File: config.mk
export PLATFORM = ihp-sg13g2
export DESIGN_NAME = alu_seq_unit
export DESIGN_NICKNAME = d
export VERILOG_FILES = /design/src/rtl/alu_seq_pkg.sv /design/src/rtl/alu_seq_mul.sv /design/src/rtl/alu_seq_unit.sv
export SDC_FILE = /design/constraint.sdc
export NUM_CORES = 1
export LEC_CHECK = 0
export BUFFER_PORTS_ARGS = -buffer_cell sg13g2_buf_2
export CELL_PAD_IN_SITES_DETAIL_PLACEMENT = 1
export CELL_PAD_IN_SITES_GLOBAL_PLACEMENT = 1
export CORE_MARGIN = 22
export CORE_UTILIZATION = 51
export CTS_BUF_LIST = sg13g2_buf_16
export DETAILED_ROUTE_END_ITERATION = 10
export GPL_ROUTABILITY_DRIVEN = 0
export GPL_TIMING_DRIVEN = 0
export PLACE_DENSITY_LB_ADDON = 0.1
export REMOVE_ABC_BUFFERS = 1
export SLEW_MARGIN = 10
export SYNTH_ARGS = -nofsm -noshare
export SYNTH_HDL_FRONTEND = slang
export SYNTH_HIERARCHICAL = 1
export SYNTH_SLANG_ARGS = --single-unit
File: constraint.sdc
create_clock -name clk -period 4.35 [get_ports clk]
set_input_delay 0.6525 -clock clk [delete_from_list [all_inputs] [get_ports clk]]
set_output_delay 0.6525 -clock clk [all_outputs]
set_load 0.02 [all_outputs]
File: src/rtl/alu_seq_pkg.sv
// Shared types for the registered ALU: opcode encoding and multiply sequencing states.
package alu_seq_pkg;

   typedef enum logic [2:0] {
      NEGINC = 3'd0,
      INC    = 3'd1,
      ADC    = 3'd2,
      ADDSHR = 3'd3,
      AND_OP = 3'd4,
      OR_OP  = 3'd5,
      PACK   = 3'd6,
      MUL    = 3'd7
   } opcode_t;

   typedef enum logic [1:0] {
      IDLE,
      MUL_RUN,
      MUL_DONE
   } mul_state_t;

endpackage

File: src/rtl/alu_seq_mul.sv
// Iterative shift-add multiplier: one partial product per cycle, WIDTH cycles per run.
module alu_seq_mul
   import alu_seq_pkg::*;
#(
   parameter int unsigned WIDTH = 16,
   parameter int unsigned CNT_W = $clog2(WIDTH + 1)
) (
   input  logic             clk,
   input  logic             rst,
   input  logic             start_i,
   input  logic [WIDTH-1:0] a_i,
   input  logic [WIDTH-1:0] b_i,
   output logic             done_o,
   output logic [WIDTH-1:0] prod_o
);

   localparam logic [CNT_W-1:0] LAST = CNT_W'(WIDTH - 1);

   logic [WIDTH-1:0] mcand_q, mcand_d;
   logic [WIDTH-1:0] mplier_q, mplier_d;
   logic [WIDTH-1:0] acc_q, acc_d;
   logic [CNT_W-1:0] cnt_q, cnt_d;
   logic             run_q, run_d;

   always_comb begin
      mcand_d  = mcand_q;
      mplier_d = mplier_q;
      acc_d    = acc_q;
      cnt_d    = cnt_q;
      run_d    = run_q;
      if (start_i) begin
         mcand_d  = a_i;
         mplier_d = b_i;
         acc_d    = '0;
         cnt_d    = '0;
         run_d    = 1'b1;
      end else if (run_q) begin
         if (mplier_q[0]) acc_d = acc_q + mcand_q;
         mcand_d  = mcand_q << 1;
         mplier_d = mplier_q >> 1;
         cnt_d    = cnt_q + CNT_W'(1);
         if (cnt_q == LAST) run_d = 1'b0;
      end
   end

   always_ff @(posedge clk) begin
      if (rst) begin
         mcand_q  <= '0;
         mplier_q <= '0;
         acc_q    <= '0;
         cnt_q    <= '0;
         run_q    <= 1'b0;
      end else begin
         mcand_q  <= mcand_d;
         mplier_q <= mplier_d;
         acc_q    <= acc_d;
         cnt_q    <= cnt_d;
         run_q    <= run_d;
      end
   end

   // Flags the final iteration so the sequencer leaves MUL_RUN on the same edge acc settles.
   assign done_o = run_q && (cnt_q == LAST);
   assign prod_o = acc_q;

endmodule

File: src/rtl/alu_seq_unit.sv
// Registered ALU with persistent carry, iterative multiply and valid/ready on both sides.
module alu_seq_unit
   import alu_seq_pkg::*;
#(
   parameter int unsigned WIDTH = 16,
   parameter int unsigned CNT_W = $clog2(WIDTH + 1)
) (
   input  logic             clk,
   input  logic             rst,
   input  logic             in_valid,
   output logic             in_ready,
   input  logic [2:0]       opcode,
   input  logic [WIDTH-1:0] inpA,
   input  logic [WIDTH-1:0] inpB,
   output logic             out_valid,
   input  logic             out_ready,
   output logic [WIDTH-1:0] outW,
   output logic             zero,
   output logic             negative,
   output logic             carry
);

   mul_state_t       state_q, state_d;
   logic [WIDTH-1:0] out_q, out_d;
   logic             valid_q, valid_d;
   logic             zero_q, zero_d;
   logic             neg_q, neg_d;
   logic             carry_q, carry_d;

   opcode_t          op;
   logic             out_free, accept;
   logic [WIDTH-1:0] add_a, add_b;
   logic             add_cin;
   logic [WIDTH:0]   sum;
   logic [WIDTH-1:0] op_res;
   logic             op_sets_carry;
   logic             mul_start, mul_done;
   logic [WIDTH-1:0] mul_prod;
   logic             load;
   logic [WIDTH-1:0] load_val;

   assign op       = opcode_t'(opcode);
   assign out_free = !valid_q || out_ready;
   assign in_ready = !rst && (state_q == IDLE) && out_free;
   assign accept   = in_valid && in_ready;

   // The four carry-producing ops share one WIDTH+1 adder; cout is sum[WIDTH].
   always_comb begin
      add_a   = inpA;
      add_b   = '0;
      add_cin = 1'b0;
      case (op)
         NEGINC: begin
            add_a   = ~inpA;
            add_cin = 1'b1;
         end
         INC:    add_cin = 1'b1;
         ADC: begin
            add_b   = inpB;
            add_cin = carry_q;
         end
         ADDSHR: add_b = $signed(inpB) >>> 1;
         default: ;
      endcase
   end

   assign sum = {1'b0, add_a} + {1'b0, add_b} + {{WIDTH{1'b0}}, add_cin};

   always_comb begin
      op_res = sum[WIDTH-1:0];
      case (op)
         AND_OP:  op_res = inpA & inpB;
         OR_OP:   op_res = inpA | inpB;
         PACK:    op_res = {inpA[WIDTH/2-1:0], inpB[WIDTH/2-1:0]};
         default: ;
      endcase
   end

   assign op_sets_carry = (op == NEGINC) || (op == INC) || (op == ADC) || (op == ADDSHR);

   always_comb begin
      state_d   = state_q;
      out_d     = out_q;
      valid_d   = valid_q;
      zero_d    = zero_q;
      neg_d     = neg_q;
      carry_d   = carry_q;
      mul_start = 1'b0;
      load      = 1'b0;
      load_val  = op_res;
      case (state_q)
         IDLE: begin
            if (accept) begin
               if (op == MUL) begin
                  mul_start = 1'b1;
                  state_d   = MUL_RUN;
               end else begin
                  load = 1'b1;
                  if (op_sets_carry) carry_d = sum[WIDTH];
               end
            end
         end
         MUL_RUN: begin
            if (mul_done) state_d = MUL_DONE;
         end
         MUL_DONE: begin
            if (out_free) begin
               load     = 1'b1;
               load_val = mul_prod;
               state_d  = IDLE;
            end
         end
         default: state_d = IDLE;
      endcase
      // A load on a draining edge replaces the old result, so valid stays high.
      if (load) begin
         out_d   = load_val;
         valid_d = 1'b1;
         zero_d  = (load_val == '0);
         neg_d   = load_val[WIDTH-1];
      end else if (out_ready) begin
         valid_d = 1'b0;
      end
   end

   always_ff @(posedge clk) begin
      if (rst) begin
         state_q <= IDLE;
         out_q   <= '0;
         valid_q <= 1'b0;
         zero_q  <= 1'b0;
         neg_q   <= 1'b0;
         carry_q <= 1'b0;
      end else begin
         state_q <= state_d;
         out_q   <= out_d;
         valid_q <= valid_d;
         zero_q  <= zero_d;
         neg_q   <= neg_d;
         carry_q <= carry_d;
      end
   end

   alu_seq_mul #(
      .WIDTH (WIDTH),
      .CNT_W (CNT_W)
   ) u_mul (
      .clk     (clk),
      .rst     (rst),
      .start_i (mul_start),
      .a_i     (inpA),
      .b_i     (inpB),
      .done_o  (mul_done),
      .prod_o  (mul_prod)
   );

   assign outW      = out_q;
   assign out_valid = valid_q;
   assign zero      = zero_q;
   assign negative  = neg_q;
   assign carry     = carry_q;

endmodule

==> flow_summary.yaml, run 1 <==
global_route:
  antenna_found_initial: 0
  grt_usage_pct: 11.0
  grt_max_degree: 17
  grt-ovfl-total: 0
  grt_first_pass_wirelength_mm: 50.1
  grt_pass1_vias: 7209
timing:
  fin_worst_skew_ns: 0.0195
  tns_ns: 0
  hold_viol: 0
  worstMarginPinSlew_ns: 0.394
  slew_headroom_pct: 84.3
  min_period_ns: 3.63
  fin_crit_sh_pct: 83.4
  drv_slew: 0
  hold_slack_ns: 0.297
  setup_viol: 0
  rsz0062_at_grt: "false"
  drv_fanout: 1
  clock.fmax_mhz: 276
worst_hold_path:
  min_to: "outW[9]$_SDFFE_PP0P_"
  holdCritPathClass: "reg2reg"
  whs_path_depth: 2
  hp-start: "outW[9]$_SDFFE_PP0P_"
synthesis:
  ys_ff_latch: 75
  synthFlopType: "dfrbpq_1"
  seq_area_frac_synth_pct: 29.4
  synth_area_leaders: "dfrbpq_1 29%, a21oi_1 9.4%, nor2_1 7.7%"
  ys_top_cells_by_count: "133 x nor2_1, 129 x a21oi_1, 115 x nand2_1"
  syn_area_mm2: 0.0125
  yosysTopAreaCell: "dfrbpq_1"
  ys_warn_count: 4
  yosys.area.top_type_share_pct: 29.4
  synth.avg_cell_area_um2: 12.4
  synth_most_common_cell: "nor2_1"
  netlist_instances: 1006
  synth.distinct_cells: 37
power_and_ir_drop:
  irDropWorstVdd_uv: 12200
  power_density_mw_per_mm2: 146
  leakage_nw: 566
  fin_total_pwr_mw: 2.05
worst_setup_path:
  reg2reg_from: "carry$_SDFFE_PP0P_"
  cp_max_fo: 8
  worst_path_most_repeated_cell: "buf_1"
  crit_chain: "buf_2, buf_1, buf_1, nor2b_2, buf_1, buf_1, a22oi_1, xnor2_1, a221oi_1, a21o_1, a21o_1, nand2_2, xnor2_1, a221oi_1, nand3b_1, nor4_1, nand4_1, o21ai_1"
  r2r_cells: 13
  cp.arrival_ns: 3.72
  crit_buf_inv: 5
  cpMaxStageDelayCell: "a221oi_1"
  reg2reg_slack_ns: 1.67
  endpoint_kind: "flip-flop"
  worstSetupPathType: "in2reg"
  r2r_end: "zero$_SDFFE_PP0P_"
  required_ns: 4.44
  crit_family: "compound AO/OA/AOI/OAI gates"
  slowest_delay_ns: 0.39
  critPathLaunchType: "input port"
detailed_routing:
  postRouteAntennaNets: 0
  drt_iter0_drc: 542
  vias: 7354
  wirelength_mm: 32.6
  viasPerCell: 6.33
  drt-pass1-iter-count: 4
  wl_per_cell_um: 28.1
  drc: 0
layout:
  area_growth_pct: 12.8
  fin_nets: 1197
  final_layout_size_suffix_gt1_share_pct: 7.32
  nFillCells: 1806
  diodes: 0
clocking:
  tritoncts: "done"
  clockRootBuffer: "buf_16"
  cts_buffers: 17
  cts_max_level: 4
  cts_num_sinks: 75
  hold_buffers: 0
  clk_pin_slew_ns: 0.03
  clockBufferDepth: 2
  insertion_delay_ns: 0.23
  cts_resized: 0
  post-cts-setup-buffer-count: 0
floorplan:
  io_pins: 60
  rows: 41
  core_area_mm2: 0.0242
  die_x_um: 200
  start_util_pct: 51.7
  fp.dieH_um: 200
  num_tap_cells: 0
  die_area_mm2: 0.0402
run:
  max-cap-violations: 0
placement:
  dp.final_hpwl_mm: 25.6
  portBuffers: 59
status:
  status: "finished with violations"
  violations: "max-fanout violations"
## metrics by stage
stage,setup WS [ns],instances,utilization [%],area [um2]
finish,0.723,1161,58.3,14100
global route,0.609,1161,58.3,14100
CTS,0.762,1161,58.3,14100
detailed placement,0.539,1139,55.0,13300
global placement,-0.557,1049,52.3,12600
floorplan,0.963,990,-,12100
## worst max path at each step
stage | end | from | cells past startpoint | slack, ns
after global placement | u_mul/prod_o[15]$_SDFFE_PP0P_ | rst | 8 | -0.56
after global routing | zero$_SDFFE_PP0P_ | opcode[2] | 18 | 0.61
after detailed placement | zero$_SDFFE_PP0P_ | opcode[2] | 18 | 0.54
after CTS | zero$_SDFFE_PP0P_ | opcode[2] | 18 | 0.76
final | zero$_SDFFE_PP0P_ | opcode[2] | 18 | 0.72
after floorplan | u_mul/prod_o[15]$_SDFFE_PP0P_ | out_ready | 8 | 0.96
## layer usage
| layer | part of all wire (%) | wire (um) | up-vias | GRT usage (%) |
|---|---|---|---|---|
| Metal1 | - | - | 3724 | - |
| Metal2 | 54 | 17700 | 3389 | 29.0 |
| Metal5 | 0.018 | 6 | - | 0 |
| Metal3 | 41 | 13400 | 239 | 16.3 |
| Metal4 | 4.5 | 1450 | 2 | 0.0789 |
## where the power goes
part           internal (mW)  switching, mW  total, mW
Clock                  0.566          0.245      0.812
Combinational         0.0992          0.179      0.278
Sequential             0.955        0.00817      0.963
Total                   1.62          0.433       2.05
## final cells by class
type                       count  area [um2]  share of cell area [%]
clock buffer                  17         771                    5.47
clock inverter                 5        27.2                   0.193
inverter                      38         207                    1.47
multi-input combinational    802        7680                    54.5
sequential                    75        3670                    26.1
tie                           75         544                    3.86
timing repair buffer         149        1190                    8.44
## layout by cell type, fill, tap and decap left out, drive strengths merged
master	Yosys	routed
a21o	22	22
mux2	18	18
buf	89	166
and2	22	22
or2	3	3
nand3	39	39
o21ai	82	82
xnor2	40	40
or4	4	4
nor2b	20	20
a22oi	23	23
dfrbpq	75	75
tiehi	2	75
or3	5	5
nand3b	2	2
a21oi	130	130
nor2	135	135
nand2	117	117
inv	38	43
nor4	14	14
nand2b	46	46
and3	5	5
nand4	10	10
and4	1	1
a221oi	20	20
nor3	28	28
xor2	16	16
## state kept, by name, summed over array words and instances, names as in the netlist
name	flops
u_mul/mcand_q	16
u_mul/run_q	1
u_mul/mplier_q	16
out_valid	1
outW	16
u_mul/cnt_q	5
zero	1
u_mul/prod_o	16
state_q	2
carry	1
## cells by family (layout without fill, tap and decap cells)
logic type / after synthesis / count (layout) / synth area share (%)
AND/OR/NAND/NOR: 451 / 451 / 30.3
AO/OA/AOI/OAI: 277 / 277 / 22.0
buffers and inverters: 127 / 209 / 9.01
flip-flops: 75 / 75 / 29.4
XOR/XNOR: 56 / 56 / 6.51
multiplexers: 18 / 18 / 2.61
other: 2 / 75 / 0.116
## tightest hold or removal path, delay by kind of cell, from the launching register on
family / cells / cell delay, ns
AND/OR/NAND/NOR: 1 / 0.03
flip-flops: 1 / 0.17
AO/OA/AOI/OAI: 1 / 0.05
(Power assumes the default switching activity.)
==> run 2, diff against run 1 <==
--- a/config.mk
+++ b/config.mk
@@ -9,7 +9,7 @@
 export CELL_PAD_IN_SITES_DETAIL_PLACEMENT = 1
 export CELL_PAD_IN_SITES_GLOBAL_PLACEMENT = 1
 export CORE_MARGIN = 22
-export CORE_UTILIZATION = 51
+export CORE_UTILIZATION = 48
 export CTS_BUF_LIST = sg13g2_buf_16
 export DETAILED_ROUTE_END_ITERATION = 10
 export GPL_ROUTABILITY_DRIVEN = 0
==> constraint.sdc (replaced) <==
create_clock -name clk -period 3.6 [get_ports clk]
set_input_delay 0.54 -clock clk [delete_from_list [all_inputs] [get_ports clk]]
set_output_delay 0.54 -clock clk [all_outputs]
set_load 0.02 [all_outputs]
==> run 2 against run 1 <==
Effect of this change: the flow still finishes with violations (max-fanout violations); setup slack worse by 0.56 ns; register-to-register slack got worse by 0.47 ns; flip-flop and latch count stayed put; sequential share of layout area decreased by 0.064 points; power increased by 21%; final area is 0.24% higher; die area rose by 4.9%.
==> flow_summary.yaml, run 2 (same netlist as run 1, synthesis figures left out) <==
worst_setup_path:
  r2r_cells: 14
  endpoint_kind: "flip-flop"
  critPathLaunchType: "input port"
  reg2reg_from: "carry$_SDFFE_PP0P_"
  worstSetupPathType: "in2reg"
  cp_max_fo: 8
  reg2reg_slack_ns: 1.20
  r2r_end: "zero$_SDFFE_PP0P_"
  cp.arrival_ns: 3.54
  required_ns: 3.71
power_and_ir_drop:
  swShare_pct: 21.1
  power_density_mw_per_mm2: 176
  irDropWorstVdd_uv: 12400
  p_comb_share_pct: 13.6
  clkPwrFrac_pct: 39.5
  internal-power_mw: 1.96
  power_frac_seq_pct: 46.8
  leakage_nw: 648
  fin_total_pwr_mw: 2.48
  p_sw_mw: 0.524
placement:
  dp.final_hpwl_mm: 26.0
  dp_slack_ns: -0.191
  portBuffers: 59
clocking:
  clk_pin_slew_ns: 0.02
  hold_buffers: 0
  clockBufferDepth: 2
  clockRootBuffer: "buf_16"
  cts_buffers: 17
  insertion_delay_ns: 0.23
  cts_num_sinks: 75
  cts_max_level: 4
  tritoncts: "done"
timing:
  fin_worst_skew_ns: 0.0179
  clock.fmax_mhz: 291
  tns_ns: 0
  setup_viol: 0
  worstMarginPinSlew_ns: 0.388
  min_period_ns: 3.44
  drv_fanout: 1
  setup_slack_ns: 0.163
  drv_slew: 0
  rsz0062_at_grt: "false"
  fin_crit_sh_pct: 95.5
  hold_viol: 0
  slew_headroom_pct: 84.5
detailed_routing:
  wirelength_mm: 32.9
  metal4WireLength_mm: 1.77
  wl_metal3_mm: 13.8
  vias: 7389
  metal2Wirelength_mm: 17.4
  wl_per_cell_um: 28.2
  postRouteAntennaNets: 0
  drt_iter0_drc: 578
  drt-pass1-iter-count: 5
  drc: 0
  viasPerCell: 6.34
floorplan:
  fp.dieH_um: 205
  die_area_mm2: 0.0422
  start_util_pct: 48.9
  io_pins: 60
  rows: 42
  core_area_mm2: 0.0255
  num_tap_cells: 0
  die_x_um: 205
layout:
  area_growth_pct: 13.1
  fin_nets: 1201
  final_core_util_pct: 55.3
  final_layout_size_suffix_gt1_share_pct: 7.55
  layout_commonest_cell: "nor2_1"
  diodes: 0
  final_cell_mix: "133 x nor2_1, 129 x a21oi_1, 115 x nand2_1"
global_route:
  grt_first_pass_wirelength_mm: 50.3
  grt_usage_pct: 10.4
  grt-ovfl-total: 0
  antenna_found_initial: 0
  grt_max_degree: 17
  grt_pass1_vias: 7294
worst_hold_path:
  holdCritPathClass: "reg2reg"
  hp-start: "zero$_SDFFE_PP0P_"
  whs_path_depth: 2
  min_to: "zero$_SDFFE_PP0P_"
status:
  status: "finished with violations"
  violations: "max-fanout violations"
run:
  max-cap-violations: 0
## run 2: cell count changes in the layout (fill, tap and decap cells not counted), sizes merged
| cell | before | now |
|---|---|---|
| buf | 166 | 170 |
## run 2: metal layers
layer   part of all wire [%]  up-vias  track usage, %
Metal5                     0        -               0
Metal3                    42      252            15.6
Metal1                     -     3729               -
Metal2                    53     3408            27.0
Metal4                   5.4        0           0.547
## run 2: critical path, stage by stage
cell      delay [ns]
buf_2           0.06
buf_1           0.15
buf_1           0.19
buf_1           0.18
buf_2           0.18
inv_1           0.08
buf_1           0.17
a221oi_1        0.22
or3_1           0.16
a22oi_1         0.12
a21o_1          0.23
a21oi_2         0.18
nor3_1          0.10
or4_1           0.25
a21o_1          0.12
a221oi_1        0.28
nor2_1          0.08
a221oi_1        0.17
nor2_1          0.06
## run 2: timing repair
item | CTS | global route
gates resized for setup | 0 | 1
setup endpoints to repair | 0 | 4
setup buffers | 0 | 4
hold endpoints to repair | 0 | 0
## run 2: area by class of cell
class	count	area, um2
Timing Repair Buffer	153	1220
Inverter	38	207
Clock inverter	5	27.2
Tie cell	75	544
Sequential cell	75	3670
Fill cell	1933	11400
Clock buffer	17	771
Multi-Input combinational cell	802	7680
## run 2: power by group through the flow
stage          clock [mW]  sequential, mW  combinational (mW)
2_1_floorplan           0            1.18               0.186
3_3_place_gp            0            1.17               0.305
3_5_place_dp            0            1.17               0.330
4_1_cts              1.00            1.16               0.332
5_1_grt              1.03            1.16               0.373
6_report            0.982            1.16               0.339
## run 2: worst max-delay path by stage
stage	from	end	slack [ns]	cells after the start
final	opcode[0]	carry$_SDFFE_PP0P_	0.16	19
after global routing	opcode[1]	zero$_SDFFE_PP0P_	0.009	19
after CTS	opcode[1]	zero$_SDFFE_PP0P_	0.04	18
after detailed placement	opcode[1]	zero$_SDFFE_PP0P_	-0.19	18
after global placement	rst	u_mul/prod_o[15]$_SDFFE_PP0P_	-1.23	8
after floorplan	out_ready	u_mul/prod_o[15]$_SDFFE_PP0P_	0.33	8
## run 2: per-stage QoR
step | std cells | hold WS [ns] | cell area [um2]
after floorplan | 990 | 0.309 | 12100
after global placement | 1049 | 0.281 | 12600
after CTS | 1161 | 0.290 | 14100
final | 1165 | 0.286 | 14100
after global routing | 1165 | 0.304 | 14100
after detailed placement | 1139 | 0.282 | 13300
==> run 3, diff against run 2 <==
--- a/config.mk
+++ b/config.mk
@@ -8,7 +8,7 @@
 export BUFFER_PORTS_ARGS = -buffer_cell sg13g2_buf_2
 export CELL_PAD_IN_SITES_DETAIL_PLACEMENT = 1
 export CELL_PAD_IN_SITES_GLOBAL_PLACEMENT = 1
-export CORE_MARGIN = 22
+export CORE_MARGIN = 20
 export CORE_UTILIZATION = 48
 export CTS_BUF_LIST = sg13g2_buf_16
 export DETAILED_ROUTE_END_ITERATION = 10
==> run 3 against run 2 <==
Effect of this change: the flow still finishes with violations (max-fanout violations); critical path depth increased by 2; non-clock buffer count up 1; clock power up 0.4%; hold slack gained 0.012 ns; via count is 0.41% lower; first-iteration DRC count decreased by 23%; clock-buffer cell count unchanged; sequential share of layout area fell by 0.067 points; routed wire length grew 1.7%; global-route usage is 0.72 points higher; cell count barely moved; maximum frequency rose by 1.3%.
==> flow_summary.yaml, run 3 (same netlist as run 1, synthesis figures left out) <==
status:
  status: "finished with violations"
  violations: "max-fanout violations"
worst_setup_path:
  required_ns: 3.68
  slowest_delay_ns: 0.20
  cp_max_fo: 8
  crit_family: "compound AO/OA/AOI/OAI gates"
  worstSetupPathType: "in2reg"
  cp.arrival_ns: 3.48
  cpMaxStageDelayCell: "a22oi_1"
  crit_chain: "buf_2, buf_1, buf_4, buf_1, buf_2, nor2b_2, buf_2, a22oi_1, xnor2_1, a221oi_1, buf_2, buf_1, a221oi_1, o21ai_1, a22oi_1, xnor2_1, a21oi_1, a21oi_1, nor4_1, nand4_1, o21ai_1"
  r2r_cells: 13
  critPathLaunchType: "input port"
  worst_path_most_repeated_cell: "buf_2"
  reg2reg_from: "out_valid$_SDFFE_PP0P_"
  crit_buf_inv: 8
  reg2reg_slack_ns: 1.13
  startpoint: "opcode[1]"
  endpoint_kind: "flip-flop"
  r2r_end: "u_mul/prod_o[15]$_SDFFE_PP0P_"
detailed_routing:
  vias: 7359
  viasPerCell: 6.31
  drt_iter0_drc: 446
  drt-pass1-iter-count: 5
  wl_per_cell_um: 28.7
  drc: 0
  postRouteAntennaNets: 0
  wirelength_mm: 33.5
placement:
  portBuffers: 59
  placed_cells: 1138
  dp.final_hpwl_mm: 26.3
  dp_slack_ns: -0.504
clocking:
  tritoncts: "done"
  cts_num_sinks: 75
  cts_max_level: 4
  clockRootBuffer: "buf_16"
  clk_pin_slew_ns: 0.02
  cts_buffers: 17
  hold_buffers: 0
  insertion_delay_ns: 0.22
  clockBufferDepth: 2
timing:
  rsz0062_at_grt: "false"
  setup_slack_ns: 0.206
  fin_crit_sh_pct: 94.3
  tns_ns: 0
  fin_worst_skew_ns: 0.00894
  drv_slew: 0
  drv_fanout: 1
  clock.fmax_mhz: 295
  worstMarginPinSlew_ns: 0.408
  setup_viol: 0
  hold_viol: 0
  hold_slack_ns: 0.298
  min_period_ns: 3.39
  slew_headroom_pct: 83.7
layout:
  final_cell_mix: "132 x nor2_1, 129 x a21oi_1, 115 x nand2_1"
  final_core_util_pct: 56.8
  area_growth_pct: 13.4
  diodes: 0
  final_cells: 1166
  final_layout_size_suffix_gt1_share_pct: 8.15
  fin_nets: 1202
  layout_commonest_cell: "nor2_1"
floorplan:
  fp.dieH_um: 201
  rows: 41
  die_area_mm2: 0.0405
  io_pins: 60
  start_util_pct: 50.1
  core_area_mm2: 0.0249
  die_x_um: 201
  num_tap_cells: 0
worst_hold_path:
  whs_path_depth: 2
  hp-start: "outW[7]$_SDFFE_PP0P_"
  min_to: "outW[7]$_SDFFE_PP0P_"
  holdCritPathClass: "reg2reg"
power_and_ir_drop:
  leakage_nw: 613
  power_density_mw_per_mm2: 176
  irDropWorstVdd_uv: 3070
global_route:
  grt_pass1_vias: 7354
  grt_usage_pct: 11.2
  grt-ovfl-total: 0
  grt_first_pass_wirelength_mm: 51.2
  grt_max_degree: 17
  antenna_found_initial: 0
run:
  max-cap-violations: 0
run 3: worst max path at each step:
stage / endpoint / slack (ns) / depth (start not counted)
after floorplan: u_mul/prod_o[15]$_SDFFE_PP0P_ / 0.33 / 8
after global placement: u_mul/prod_o[15]$_SDFFE_PP0P_ / -1.24 / 8
after detailed placement: zero$_SDFFE_PP0P_ / -0.50 / 19
after CTS: zero$_SDFFE_PP0P_ / 0.03 / 20
after global routing: zero$_SDFFE_PP0P_ / 0.006 / 20
final: zero$_SDFFE_PP0P_ / 0.21 / 21
run 3: power breakdown:
group	switching, mW	internal, mW
Clock	0.302	0.684
Sequential	0.00902	1.15
Combinational	0.221	0.123
run 3: metal layers:
metal	track usage (%)	part of all wire (%)	routed length, um	up-vias
Metal5	0	0	0	-
Metal1	-	-	-	3728
Metal3	16.7	42	14000	192
Metal2	29.0	54	18200	3439
Metal4	0.309	3.9	1320	0
run 3: cell type report:
type / instances / area [um2]
Inverter: 38 / 207
Multi-Input combinational cell: 802 / 7690
Sequential cell: 75 / 3670
Timing Repair Buffer: 154 / 1240
Fill cell: 1865 / 10800
Tie cell: 75 / 544
Clock inverter: 5 / 27.2
Clock buffer: 17 / 771
run 3: metrics by stage:
step / power [mW] / cell area (um2)
floorplan: 1.36 / 12100
global placement: 1.48 / 12600
detailed placement: 1.50 / 13300
CTS: 2.50 / 14100
global route: 2.58 / 14200
finish: 2.49 / 14200
run 3: timing repair:
action | in CTS | in global routing
setup buffers | 4 | 2
endpoints found under the setup margin | 3 | 7
resized for setup | 1 | 7
cloned | 0 | 0
pin swaps | 2 | 5
run 3: tightest hold or removal path: stages, from the launching register on:
cell and delay [ns]:
dfrbpq_1 0.17, nand2_1 0.03, a21oi_1 0.05
